## src/rtl/adjust_ctrl.sv

```systemverilog
// Button-driven time-adjust controller: synchronises and debounces three buttons,
// steps RUN/SET_HM/SET_MS, selects a digit, issues increment strobes with auto-repeat.
`timescale 1ns/1ps
module adjust_ctrl #(
    parameter int unsigned DEB_CYCLES    = 500000,
    parameter int unsigned REPEAT_DELAY  = 25000000,
    parameter int unsigned REPEAT_RATE   = 5000000,
    parameter int unsigned TIMEOUT_TICKS = 30
) (
    input  logic       clk,
    input  logic       rst_n,
    input  logic       btn_mode,
    input  logic       btn_sel,
    input  logic       btn_inc,
    input  logic       blink_tick,
    output logic       switch,
    output logic       ad,
    output logic [3:0] adj,
    output logic       run_en,
    output logic [3:0] blank
);

    localparam int unsigned REP_MAX = (REPEAT_DELAY > REPEAT_RATE) ? REPEAT_DELAY : REPEAT_RATE;
    localparam int DEB_W = $clog2(DEB_CYCLES + 1);
    localparam int REP_W = $clog2(REP_MAX + 1);
    localparam int TO_W  = $clog2(TIMEOUT_TICKS + 1);

    localparam logic [DEB_W-1:0] DEB_LAST   = DEB_W'(DEB_CYCLES - 1);
    localparam logic [REP_W-1:0] DELAY_LAST = REP_W'(REPEAT_DELAY - 1);
    localparam logic [REP_W-1:0] RATE_LAST  = REP_W'(REPEAT_RATE - 1);
    localparam logic [TO_W-1:0]  TO_LAST    = TO_W'(TIMEOUT_TICKS - 1);

    localparam int B_MODE = 0;
    localparam int B_SEL  = 1;
    localparam int B_INC  = 2;

    typedef enum logic [1:0] {ST_RUN, ST_SET_HM, ST_SET_MS} state_t;

    logic [2:0]       r_sync1, r_sync2, r_deb;
    logic [DEB_W-1:0] r_deb_cnt [3];
    logic [2:0]       w_rise;

    state_t           r_state, w_state_nx;
    logic             r_phase, w_phase_nx;
    logic             r_rep_on, w_rep_on_nx;
    logic             r_rep_first, w_rep_first_nx;
    logic [REP_W-1:0] r_rep_cnt, w_rep_cnt_nx;
    logic [TO_W-1:0]  r_to_cnt, w_to_cnt_nx;
    logic [3:0]       w_adj_nx;
    logic             w_ad_nx;
    logic             w_rep_hit;

    always_ff @(posedge clk or negedge rst_n) begin
        if (!rst_n) begin
            r_sync1 <= '0;
            r_sync2 <= '0;
            r_deb   <= '0;
            for (int i = 0; i < 3; i++) r_deb_cnt[i] <= '0;
        end else begin
            r_sync1 <= {btn_inc, btn_sel, btn_mode};
            r_sync2 <= r_sync1;
            for (int i = 0; i < 3; i++) begin
                if (r_sync2[i] != r_deb[i]) begin
                    if (r_deb_cnt[i] == DEB_LAST) begin
                        r_deb[i]     <= ~r_deb[i];
                        r_deb_cnt[i] <= '0;
                    end else begin
                        r_deb_cnt[i] <= r_deb_cnt[i] + DEB_W'(1);
                    end
                end else begin
                    r_deb_cnt[i] <= '0;
                end
            end
        end
    end

    // Press event is decoded one cycle early so the registered outputs react in the press cycle.
    always_comb begin
        for (int i = 0; i < 3; i++)
            w_rise[i] = r_sync2[i] & ~r_deb[i] & (r_deb_cnt[i] == DEB_LAST);
    end

    assign w_rep_hit = r_rep_first ? (r_rep_cnt == DELAY_LAST) : (r_rep_cnt == RATE_LAST);

    always_comb begin
        w_state_nx     = r_state;
        w_adj_nx       = adj;
        w_phase_nx     = r_phase;
        w_ad_nx        = 1'b0;
        w_rep_on_nx    = r_rep_on;
        w_rep_first_nx = r_rep_first;
        w_rep_cnt_nx   = r_rep_cnt;
        w_to_cnt_nx    = r_to_cnt;
        if (r_state == ST_RUN) begin
            w_adj_nx       = 4'b0000;
            w_phase_nx     = 1'b0;
            w_rep_on_nx    = 1'b0;
            w_rep_first_nx = 1'b0;
            w_rep_cnt_nx   = '0;
            w_to_cnt_nx    = '0;
            if (w_rise[B_MODE]) begin
                w_state_nx = ST_SET_HM;
                w_adj_nx   = 4'b0001;
            end
        end else if (w_rise[B_MODE]) begin
            w_state_nx  = (r_state == ST_SET_HM) ? ST_SET_MS : ST_RUN;
            w_adj_nx    = (r_state == ST_SET_HM) ? 4'b0001 : 4'b0000;
            w_phase_nx  = 1'b0;
            w_rep_on_nx = 1'b0;
            w_to_cnt_nx = '0;
        end else begin
            if (blink_tick) begin
                w_phase_nx  = ~r_phase;
                w_to_cnt_nx = r_to_cnt + TO_W'(1);
            end
            if (r_rep_on && r_deb[B_INC]) begin
                if (w_rep_hit) begin
                    w_ad_nx        = 1'b1;
                    w_rep_cnt_nx   = '0;
                    w_rep_first_nx = 1'b0;
                end else begin
                    w_rep_cnt_nx = r_rep_cnt + REP_W'(1);
                end
            end else begin
                w_rep_on_nx = 1'b0;
            end
            if (w_rise[B_SEL]) begin
                w_adj_nx    = {adj[2:0], adj[3]};
                w_to_cnt_nx = '0;
            end else if (w_rise[B_INC]) begin
                w_ad_nx        = 1'b1;
                w_rep_on_nx    = 1'b1;
                w_rep_first_nx = 1'b1;
                w_rep_cnt_nx   = '0;
                w_to_cnt_nx    = '0;
            end
            if (w_rise[B_SEL] || w_ad_nx) w_phase_nx = 1'b0;
            if (blink_tick && (r_to_cnt == TO_LAST) && !w_rise[B_SEL] && !w_rise[B_INC]) begin
                w_state_nx  = ST_RUN;
                w_adj_nx    = 4'b0000;
                w_phase_nx  = 1'b0;
                w_rep_on_nx = 1'b0;
                w_to_cnt_nx = '0;
                w_ad_nx     = 1'b0;
            end
            // Guarantees a gap between strobes even for degenerate repeat settings.
            if (ad) w_ad_nx = 1'b0;
        end
    end

    always_ff @(posedge clk or negedge rst_n) begin
        if (!rst_n) begin
            r_state     <= ST_RUN;
            r_phase     <= 1'b0;
            r_rep_on    <= 1'b0;
            r_rep_first <= 1'b0;
            r_rep_cnt   <= '0;
            r_to_cnt    <= '0;
            switch      <= 1'b0;
            ad          <= 1'b0;
            adj         <= 4'b0000;
            run_en      <= 1'b1;
            blank       <= 4'b0000;
        end else begin
            r_state     <= w_state_nx;
            r_phase     <= w_phase_nx;
            r_rep_on    <= w_rep_on_nx;
            r_rep_first <= w_rep_first_nx;
            r_rep_cnt   <= w_rep_cnt_nx;
            r_to_cnt    <= w_to_cnt_nx;
            switch      <= (w_state_nx == ST_SET_MS);
            ad          <= w_ad_nx;
            adj         <= w_adj_nx;
            run_en      <= (w_state_nx == ST_RUN);
            blank       <= w_phase_nx ? w_adj_nx : 4'b0000;
        end
    end

endmodule

```

## config.mk

```make
export PLATFORM = ihp-sg13g2
export DESIGN_NAME = adjust_ctrl
export DESIGN_NICKNAME = d
export VERILOG_FILES = /design/src/rtl/adjust_ctrl.sv
export SDC_FILE = /design/constraint.sdc
export NUM_CORES = 1
export LEC_CHECK = 0
export BUFFER_PORTS_ARGS = -buffer_cell sg13g2_buf_2
export CORE_UTILIZATION = 50
export CTS_BUF_LIST = sg13g2_buf_2 sg13g2_buf_4 sg13g2_buf_8
export DETAILED_ROUTE_END_ITERATION = 12
export PLACE_DENSITY_LB_ADDON = 0.12
export SYNTH_ARGS = -nofsm -noshare
export SYNTH_HDL_FRONTEND = slang
export SYNTH_SLANG_ARGS = --single-unit
```

## constraint.sdc

```tcl
create_clock -name clk -period 1.8 [get_ports clk]
set_clock_uncertainty 0.15 [all_clocks]
set_input_delay 0.18 -clock clk [delete_from_list [all_inputs] [get_ports clk]]
set_output_delay 0.18 -clock clk [all_outputs]
set_load 0.1 [all_outputs]
```

==> flow_summary.yaml, run 1 <==
routing:
  route.metal3.wl_microns: 5953
  detail_route.first_pass.iterations: 4
  postRouteWirelength_microns: 14090
  route.metal4.wl_microns: 114
  drtIter0Drc: 151
  routed.top_layer: "Metal4"
  post_drt_via_cell_ratio: 6.206
  remaining_drc_errors: 0
  detail_route.wirelength.metal2_microns: 8026
  antenna_violating_nets_post_route: 0
  wl_per_cell_microns: 23.57
  detailroute.via_count: 3711
yosys:
  synth_seq_cells: 112
  syn_area_sq_um: 10070
  synth_cell_type_count: 33
  synthCells: 546
  synth_xor_xnor_area_share: 0.1211
  synth_fp_nets: 552
  synth_mux_area_frac: 0.01261
  synth_compound_area_frac: 0.01604
  synth_top_flop_cell: "dfrbpq_1"
  main_combinational_cell_family_by_area_after_synthesis: "simple AND/OR/NAND/NOR gates"
  post_synth.cell_area_avg_sq_um: 18.44
  yosysSeqAreaShare: 0.5450
  yosys_warnings: 1
  post_synth_and_or_nand_nor_area_fraction: 0.2608
cts:
  cts_root_buf: "buf_8"
  cts_buffer_depth: 2
  cts.reportedPaths.clkPinSlew_ns: 0.03
  tritoncts: "built"
  cts-buffers-inserted: 17
  worst_skew_pair.late_latency_ns: 0.23
  htree_levels: 4
  clk_sinks: 112
critical_path:
  cp_slowest_cell: "or4_1"
  timing.critical_path.from_type: "flip-flop"
  bufs_and_invs_on_worst_path: 1
  cp_cell_sequence: "or4_1, nor4_1, and3_1, nand3_1, a21oi_2, buf_2, nor3_1"
  timing.critical_path.max_delay_family: "simple AND/OR/NAND/NOR gates"
  critPathKind: "reg2reg"
  required_ns: 1.76
  max_stage_delay_ns: 0.21
  critPathMaxFanout: 8
  timing.critical_path.arrival_ns: 1.60
  worst_setup_path_end_kind: "flip-flop"
floorplan:
  ios: 17
  fp.dieH_microns: 176.9
  nWellTaps: 0
  die_width_microns: 176.9
  fp.coreArea_sq_um: 19800
  die_area_sq_um: 31290
  row_cnt: 37
  initial_utilization: 0.5084
timing:
  min_period_over_period: 0.9160
  finalHoldViolCount: 0
  fin_crit_ns: 1.649
  maxSlewViolCount: 0
  drv_fanout: 1
  relSlewSlack: 0.8620
  rsz0062_at_grt: "no"
  whs_ns: 0.04449
  timing.final.setup_violations: 0
  fmax_mhz: 606.5
  max_slew.worst_pin.slew_ns: 0.3461
  setup-tns-final_ns: 0
final_layout:
  layout_common_cells: "dfrbpq_1, nor2_1, xor2_1"
  synthToLayoutAreaGrowth_pct: 5.929
  num_antenna_cells: 0
  layout.nets: 606
  mostFrequentLayoutCell: "dfrbpq_1"
  fillers: 1103
  final_cell_count_no_fill: 598
  final_layout_size_suffix_gt1_frac: 0.09365
pwr:
  netSwitchingPower_uw: 911.7
  power.density_cell_area_nw_per_um2: 494.3
  finalPower_uw: 5271
  leakage_power_of_the_design_uw: 0.6158
  cellInternalPower_uw: 4359
  share_clk_of_total_power: 0.236
  p_comb_frac: 0.078
  power.switching_fraction: 0.1730
  max-vdd-ir-drop_mv: 9.890
  power.share.sequential: 0.686
global_route:
  grt_max_degree: 17
  grt_first_pass_wirelength_microns: 24170
  track_usage: 0.06636
  via_count_of_the_first_global_routing_pass: 3949
  antenna_found_initial: 0
  leftover_overflow_at_the_end_of_global_routing: 0
placed_design:
  place.detailed.instances: 574
  io_buffers: 16
  dp_hpwl_microns: 10680
  placer_congestion_estimate: 0.4642
hold_path:
  min_path_type: "reg2reg"
status:
  failed_checks: "fanout limit"
  outcome: "finished with violations"
flow_run:
  cap_viol_max_count: 0
[cell usage after synthesis (all sizes together), types with 9 or more instances]
cell    number  share of area
and2        18          0.016
and4        12          0.017
buf         31          0.035
dfrbpq     112           0.54
inv         17         0.0092
nand2       32          0.023
nand2b      11         0.0099
nand3       37          0.033
nand4       25          0.027
nor2        79          0.057
nor2b       10         0.0090
nor3        24          0.030
nor4        10          0.014
or2          9         0.0081
xnor2       35          0.050
xor2        49          0.071
[power groups by stage]
| stage | clock, uW | combinational, uW | sequential, uW |
|---|---|---|---|
| 4_1_cts | 1290 | 417 | 3610 |
| 6_report | 1240 | 413 | 3610 |
| 3_5_place_dp | 0 | 411 | 3650 |
| 5_1_grt | 1380 | 455 | 3620 |
| 3_3_place_gp | 0 | 406 | 3650 |
| 2_1_floorplan | 0 | 193 | 3730 |
[timing repair]
action / in CTS / in global routing
hold buffers: 3 / 1
gates resized for setup: 0 / 1
endpoints found under the hold margin: 3 / 1
setup buffers: 0 / 3
setup endpoints to repair: 0 / 6
[flip-flops by register name, indices dropped and copies added, names as in the netlist]
signal       cells
r_deb_cnt       57
r_sync2          3
ad               1
r_phase          1
adj              4
run_en           1
switch           1
r_rep_first      1
r_state          2
r_sync1          3
blank            4
r_deb            3
r_rep_cnt       25
r_rep_on         1
r_to_cnt         5
[layout make-up]
| cell class | instances | area, sq um | share of cell area |
|---|---|---|---|
| Clock buffer | 17 | 401.0 | 0.03760 |
| Multi-Input combinational cell | 386 | 4135 | 0.3877 |
| Timing Repair Buffer | 66 | 549.8 | 0.05155 |
| Sequential cell | 112 | 5487 | 0.5145 |
| Inverter | 17 | 92.53 | 0.008676 |
[cell families (layout without fill, tap and decap cells)]
logic type,Yosys count,count (layout)
AND/OR/NAND/NOR,278,278
multiplexers,7,7
XOR/XNOR,84,84
buffers and inverters,48,100
AO/OA/AOI/OAI,17,17
flip-flops,112,112
[final timing paths]
path / from / endpoint / slack (ns) / cells past startpoint
setup / recovery: r_deb_cnt[5]$_DFF_PN0_ / r_rep_cnt[8]$_DFFE_PN0P_ / 0.15 / 7
max in group asynchronous: rst_n / r_deb_cnt[35]$_DFF_PN0_ / 0.89 / 3
hold / removal: r_sync1[1]$_DFF_PN0_ / r_sync2[1]$_DFF_PN0_ / 0.04 / 0
setup reg to reg: r_deb_cnt[5]$_DFF_PN0_ / r_rep_cnt[8]$_DFFE_PN0P_ / 0.15 / 7
min in group asynchronous: rst_n / r_rep_cnt[2]$_DFFE_PN0P_ / 0.05 / 1
hold reg to reg: r_sync1[1]$_DFF_PN0_ / r_sync2[1]$_DFF_PN0_ / 0.04 / 0
[metal layers]
layer	track usage	up-vias
Metal1	-	2024
Metal2	0.1713	1653
Metal3	0.1016	34
Metal4	0	0
Metal5	0	-
[per-stage QoR]
step | instance area (sq um) | setup slack [ns] | util
detailed placement | 10180 | 0.1319 | 0.5138
CTS | 10630 | 0.1147 | 0.5365
global placement | 10180 | 0.1676 | 0.5138
floorplan | 10070 | 0.3138 | -
finish | 10670 | 0.1513 | 0.5385
global route | 10670 | 0.001048 | 0.5385
Power figures use the tool's default switching activity.
==> run 2: changes to the inputs <==
--- a/config.mk
+++ b/config.mk
@@ -9,6 +9,7 @@
 export CORE_UTILIZATION = 50
 export CTS_BUF_LIST = sg13g2_buf_2 sg13g2_buf_4 sg13g2_buf_8
 export DETAILED_ROUTE_END_ITERATION = 12
+export GPL_TIMING_DRIVEN = 0
 export PLACE_DENSITY_LB_ADDON = 0.12
 export SYNTH_ARGS = -nofsm -noshare
 export SYNTH_HDL_FRONTEND = slang
==> constraint.sdc (replaced) <==
create_clock -name clk -period 1.8 [get_ports clk]
set_clock_uncertainty 0.15 [all_clocks]
set_input_delay 0.18 -clock clk [delete_from_list [all_inputs] [get_ports clk]]
set_output_delay 0.18 -clock clk [all_outputs]
set_load 0.02 [all_outputs]
==> flow_summary.yaml, run 2 (synthesized netlist as in run 1, its figures left out) <==
status:
  outcome: "finished with violations"
  failed_checks: "fanout limit"
critical_path:
  timing.critical_path.from_type: "flip-flop"
  critPathMaxFanout: 8
  cp_slowest_cell: "or3_1"
  timing.critical_path.arrival_ns: 1.67
  timing.critical_path.max_delay_family: "simple AND/OR/NAND/NOR gates"
  max_stage_delay_ns: 0.23
  critical-path-top-cell-by-count: "buf_8"
  required_ns: 1.76
  worst_setup_path_end_kind: "flip-flop"
  cp_cell_sequence: "buf_8, and4_2, and2_2, buf_8, nand4_1, or3_1, a21oi_2, buf_8, buf_4, nor3_2"
  bufs_and_invs_on_worst_path: 4
  critPathKind: "reg2reg"
timing:
  fmax_mhz: 586.0
  fin_crit_ns: 1.707
  drv_fanout: 1
  timing.final.setup_violations: 0
  min_period_over_period: 0.9481
  maxSlewViolCount: 0
  relSlewSlack: 0.8531
  final_critical_path_setup_slack_ns: 0.09341
  max_slew.worst_pin.slew_ns: 0.3684
  finalHoldViolCount: 0
floorplan:
  fp.coreArea_sq_um: 19800
  row_cnt: 37
  nWellTaps: 0
  fp.dieH_microns: 176.9
  initial_utilization: 0.5084
  die_area_sq_um: 31290
  die_width_microns: 176.9
  ios: 17
global_route:
  leftover_overflow_at_the_end_of_global_routing: 0
  via_count_of_the_first_global_routing_pass: 3926
  antenna_found_initial: 0
  grt_max_degree: 17
  track_usage: 0.06563
  grt_first_pass_wirelength_microns: 23660
final_layout:
  fillers: 1040
  registers.top_by_ff_count: "r_deb_cnt"
  finalCoreUtilization: 0.5549
  mostFrequentLayoutCell: "dfrbpq_1"
  layout.nets: 629
  max_reg_flops: 57
  design_area_sq_um: 10990
  final_layout_size_suffix_gt1_frac: 0.1224
  layout_common_cells: "dfrbpq_1, nor2_1, xor2_1"
  largest_registers: "r_deb_cnt x57, r_rep_cnt x25, r_to_cnt x5"
  num_antenna_cells: 0
  synthToLayoutAreaGrowth_pct: 9.155
pwr:
  finalPower_uw: 5195
  cellInternalPower_uw: 4371
  p_comb_frac: 0.064
  leakage_power_of_the_design_uw: 0.6082
  power.switching_fraction: 0.1585
  netSwitchingPower_uw: 823.2
  max-vdd-ir-drop_mv: 5.187
  power.share.sequential: 0.694
  power.density_cell_area_nw_per_um2: 472.7
  share_clk_of_total_power: 0.242
hold_path:
  min_path_type: "reg2reg"
placed_design:
  placer_congestion_estimate: 0.4661
  dp_hpwl_microns: 10480
  placedInstanceArea_sq_um: 10420
  preCtsSetupSlack_ns: -0.1741
  io_buffers: 16
routing:
  post_drt_via_cell_ratio: 6.275
  antenna_violating_nets_post_route: 0
  postRouteWirelength_microns: 14280
  wl_per_cell_microns: 22.99
  detailroute.via_count: 3897
  detail_route.first_pass.iterations: 4
  remaining_drc_errors: 0
  drtIter0Drc: 179
cts:
  cts_buffer_depth: 2
  htree_levels: 4
  cts.reportedPaths.clkPinSlew_ns: 0.03
  worst_skew_pair.late_latency_ns: 0.24
  cts-buffers-inserted: 17
  cts_root_buf: "buf_8"
  clk_sinks: 112
  tritoncts: "built"
flow_run:
  cap_viol_max_count: 0
-- run 2: stage by stage --
stage,TNS [ns],instances,hold WS (ns)
floorplan,0,546,0.03358
global placement,-16.58,562,0.03465
detailed placement,-1.590,590,0.03422
CTS,0,612,0.04376
global route,-0.02057,621,0.05074
finish,0,621,0.04303
-- run 2: final timing paths --
kind / startpoint / to / slack (ns) / cells after the start
max in group asynchronous: rst_n / r_deb_cnt[44]$_DFF_PN0_ / 0.57 / 5
setup / recovery: r_deb[2]$_DFFE_PN0P_ / r_rep_cnt[18]$_DFFE_PN0P_ / 0.09 / 10
hold / removal: r_sync1[1]$_DFF_PN0_ / r_sync2[1]$_DFF_PN0_ / 0.04 / 0
setup reg to reg: r_deb[2]$_DFFE_PN0P_ / r_rep_cnt[18]$_DFFE_PN0P_ / 0.09 / 10
hold reg to reg: r_sync1[1]$_DFF_PN0_ / r_sync2[1]$_DFF_PN0_ / 0.04 / 0
min in group asynchronous: rst_n / r_deb_cnt[35]$_DFF_PN0_ / 0.17 / 2
-- run 2: layout make-up --
| cell class | instances | area, sq um | share of cell area |
|---|---|---|---|
| buffer | 31 | 355.6 | 0.03236 |
| sequential | 112 | 5487 | 0.4993 |
| timing repair buffer | 58 | 509.8 | 0.04639 |
| multi-input combinational | 386 | 4144 | 0.3771 |
| inverter | 17 | 92.53 | 0.008420 |
| clock buffer | 17 | 401.0 | 0.03649 |
-- run 2: routing by layer --
metal | GRT usage | vias to the layer above | wire, microns
Metal5 | 0 | - | 0
Metal4 | 0 | 0 | 313
Metal3 | 0.1036 | 60 | 6326
Metal2 | 0.1654 | 1770 | 7635
Metal1 | - | 2067 | -
-- run 2: repair_timing --
| action | CTS | global route |
|---|---|---|
| setup endpoints to repair | 16 | 24 |
| pin swaps | 1 | 7 |
| hold buffers | 4 | 0 |
| gates resized for setup | 2 | 4 |
| endpoints found under the hold margin | 4 | 0 |
| setup buffers | 1 | 9 |
-- run 2: worst register-to-register path: cells and delay by family, from the launching register on --
| family | cells | stage delay, ns |
|---|---|---|
| AOI/OAI and AO/OA | 1 | 0.13 |
| buffers and inverters | 4 | 0.39 |
| DFF | 1 | 0.19 |
| and+or+nand+nor | 5 | 0.73 |
-- run 2: power by group through the flow --
stage / Clock [uW] / Combinational, uW / Sequential [uW]
final: 1260 / 330 / 3610
after global routing: 1380 / 369 / 3620
after CTS: 1290 / 325 / 3610
after detailed placement: 0 / 317 / 3640
after global placement: 0 / 298 / 3650
after floorplan: 0 / 177 / 3640
==> run 3: changes to the inputs <==
--- a/config.mk
+++ b/config.mk
@@ -6,7 +6,7 @@
 export NUM_CORES = 1
 export LEC_CHECK = 0
 export BUFFER_PORTS_ARGS = -buffer_cell sg13g2_buf_2
-export CORE_UTILIZATION = 50
+export CORE_UTILIZATION = 25
 export CTS_BUF_LIST = sg13g2_buf_2 sg13g2_buf_4 sg13g2_buf_8
 export DETAILED_ROUTE_END_ITERATION = 12
 export GPL_TIMING_DRIVEN = 0
==> flow_summary.yaml, run 3 (synthesized netlist as in run 1, its figures left out) <==
final_layout:
  layout_common_cells: "dfrbpq_1, nor2_1, xor2_1"
  fillers: 2646
  layout.nets: 630
  max_reg_flops: 57
  mostFrequentLayoutCell: "dfrbpq_1"
  register_area_sq_um: 5494
  finalCoreUtilization: 0.2804
  num_antenna_cells: 0
  final_layout_size_suffix_gt1_frac: 0.1302
  synthToLayoutAreaGrowth_pct: 9.588
  largest_registers: "r_deb_cnt x57, r_rep_cnt x25, r_to_cnt x5"
  multiInputGateArea_sq_um: 4166
  registers.top_by_ff_count: "r_deb_cnt"
timing:
  fmax_mhz: 606.5
  timing.final.setup_violations: 0
  drv_fanout: 1
  final_critical_path_setup_slack_ns: 0.1513
  relSlewSlack: 0.8409
  finalHoldViolCount: 0
  maxSlewViolCount: 0
  min_period_over_period: 0.9159
  max_slew.worst_pin.slew_ns: 0.3990
  rsz0062_at_grt: "no"
  fin_crit_ns: 1.649
floorplan:
  nWellTaps: 0
  fp.dieH_microns: 235.7
  row_cnt: 52
  fp.coreArea_sq_um: 39340
  die_area_sq_um: 55550
  initial_utilization: 0.2559
  ios: 17
  die_width_microns: 235.7
global_route:
  antenna_found_initial: 0
  via_count_of_the_first_global_routing_pass: 4127
  leftover_overflow_at_the_end_of_global_routing: 0
  track_usage: 0.04140
  grt_first_pass_wirelength_microns: 26450
  grt_max_degree: 17
routing:
  drtIter0Drc: 107
  remaining_drc_errors: 0
  postRouteWirelength_microns: 16310
  detail_route.first_pass.iterations: 4
  wl_per_cell_microns: 26.22
  detailroute.via_count: 3824
  antenna_violating_nets_post_route: 0
  post_drt_via_cell_ratio: 6.148
cts:
  worst_skew_pair.late_latency_ns: 0.24
  clk_sinks: 112
  cts-buffers-inserted: 17
  tritoncts: "built"
  cts_buffer_depth: 2
  htree_levels: 4
  cts_root_buf: "buf_8"
  cts.reportedPaths.clkPinSlew_ns: 0.03
status:
  failed_checks: "fanout limit"
  outcome: "finished with violations"
hold_path:
  timing.hold.worst.start: "r_sync1[0]$_DFF_PN0_"
  min_path_type: "reg2reg"
critical_path:
  reg2regPathDepth: 10
  worst_setup_path_end_kind: "flip-flop"
  endpoint: "r_rep_cnt[2]$_DFFE_PN0P_"
  timing.critical_path.arrival_ns: 1.62
  critPathKind: "reg2reg"
  required_ns: 1.77
  critPathMaxFanout: 8
  timing.critical_path.from_type: "flip-flop"
  rr_startpoint: "r_deb_cnt[0]$_DFF_PN0_"
  critical_path.reg2reg.endpoint: "r_rep_cnt[2]$_DFFE_PN0P_"
  rrSetupSlack_ns: 0.15
  worstSetupStartpoint: "r_deb_cnt[0]$_DFF_PN0_"
pwr:
  finalPower_uw: 5214
  leakage_power_of_the_design_uw: 1.812
  power.density_cell_area_nw_per_um2: 472.6
  max-vdd-ir-drop_mv: 7.753
placed_design:
  placer_congestion_estimate: 0.4429
  dp_hpwl_microns: 12100
  preCtsSetupSlack_ns: -0.2254
  io_buffers: 16
flow_run:
  cap_viol_max_count: 0
## run 3: cell count changes in the layout (fill, tap and decap cells not counted), sizes merged
cell,change
buf,+1
## run 3: worst min path at each step
stage | endpoint | slack (ns) | cells after the start
floorplan | r_sync2[0]$_DFF_PN0_ | 0.03 | 0
global placement | r_sync2[1]$_DFF_PN0_ | 0.04 | 0
detailed placement | r_sync2[0]$_DFF_PN0_ | 0.03 | 0
CTS | r_sync2[0]$_DFF_PN0_ | 0.04 | 0
global route | r_sync2[0]$_DFF_PN0_ | 0.04 | 0
finish | r_sync2[0]$_DFF_PN0_ | 0.04 | 0
## run 3: timing repair
| item | in CTS | in global routing |
|---|---|---|
| hold endpoints to repair | 4 | 0 |
| pin swaps | 3 | 6 |
| cloned | 0 | 0 |
| setup buffers | 5 | 7 |
| endpoints found under the setup margin | 20 | 19 |
| hold buffers | 4 | 0 |
| resized for setup | 5 | 8 |
## run 3: stage by stage
step	setup TNS, ns	area (sq um)	std cells	hold WS [ns]
6_report	0	11030	622	0.04209
5_1_grt	0	11030	622	0.04459
4_1_cts	0	10950	615	0.04359
3_5_place_dp	-2.755	10410	589	0.03422
3_3_place_gp	-29.16	10210	562	0.03734
2_1_floorplan	0	10070	546	0.03358
## run 3: layout make-up
class | count | area share
Inverter | 17 | 0.008387
Multi-Input combinational cell | 386 | 0.3776
Buffer | 31 | 0.03223
Sequential cell | 112 | 0.4979
Timing Repair Buffer | 59 | 0.04752
Clock buffer | 17 | 0.03634
## run 3: power by group
part           switching [uW]  internal [uW]
sequential               62.3           3540
clock                     596            689
combinational             190            133
## run 3: critical path: stages (launching register included)
cell      delay, ns
dfrbpq_1       0.22
and4_1         0.18
and2_1         0.10
buf_1          0.11
and3_1         0.15
nand3_1        0.09
buf_4          0.10
o21ai_1        0.10
buf_4          0.13
buf_2          0.14
nor2_1         0.06
## run 3: per-layer routing
metal / global-route usage / wire length [microns] / up-vias
Metal5: 0 / 0 / -
Metal4: 0 / 212 / 0
Metal3: 0.07338 / 7830 / 28
Metal2: 0.09383 / 8265 / 1731
Metal1: - / - / 2065
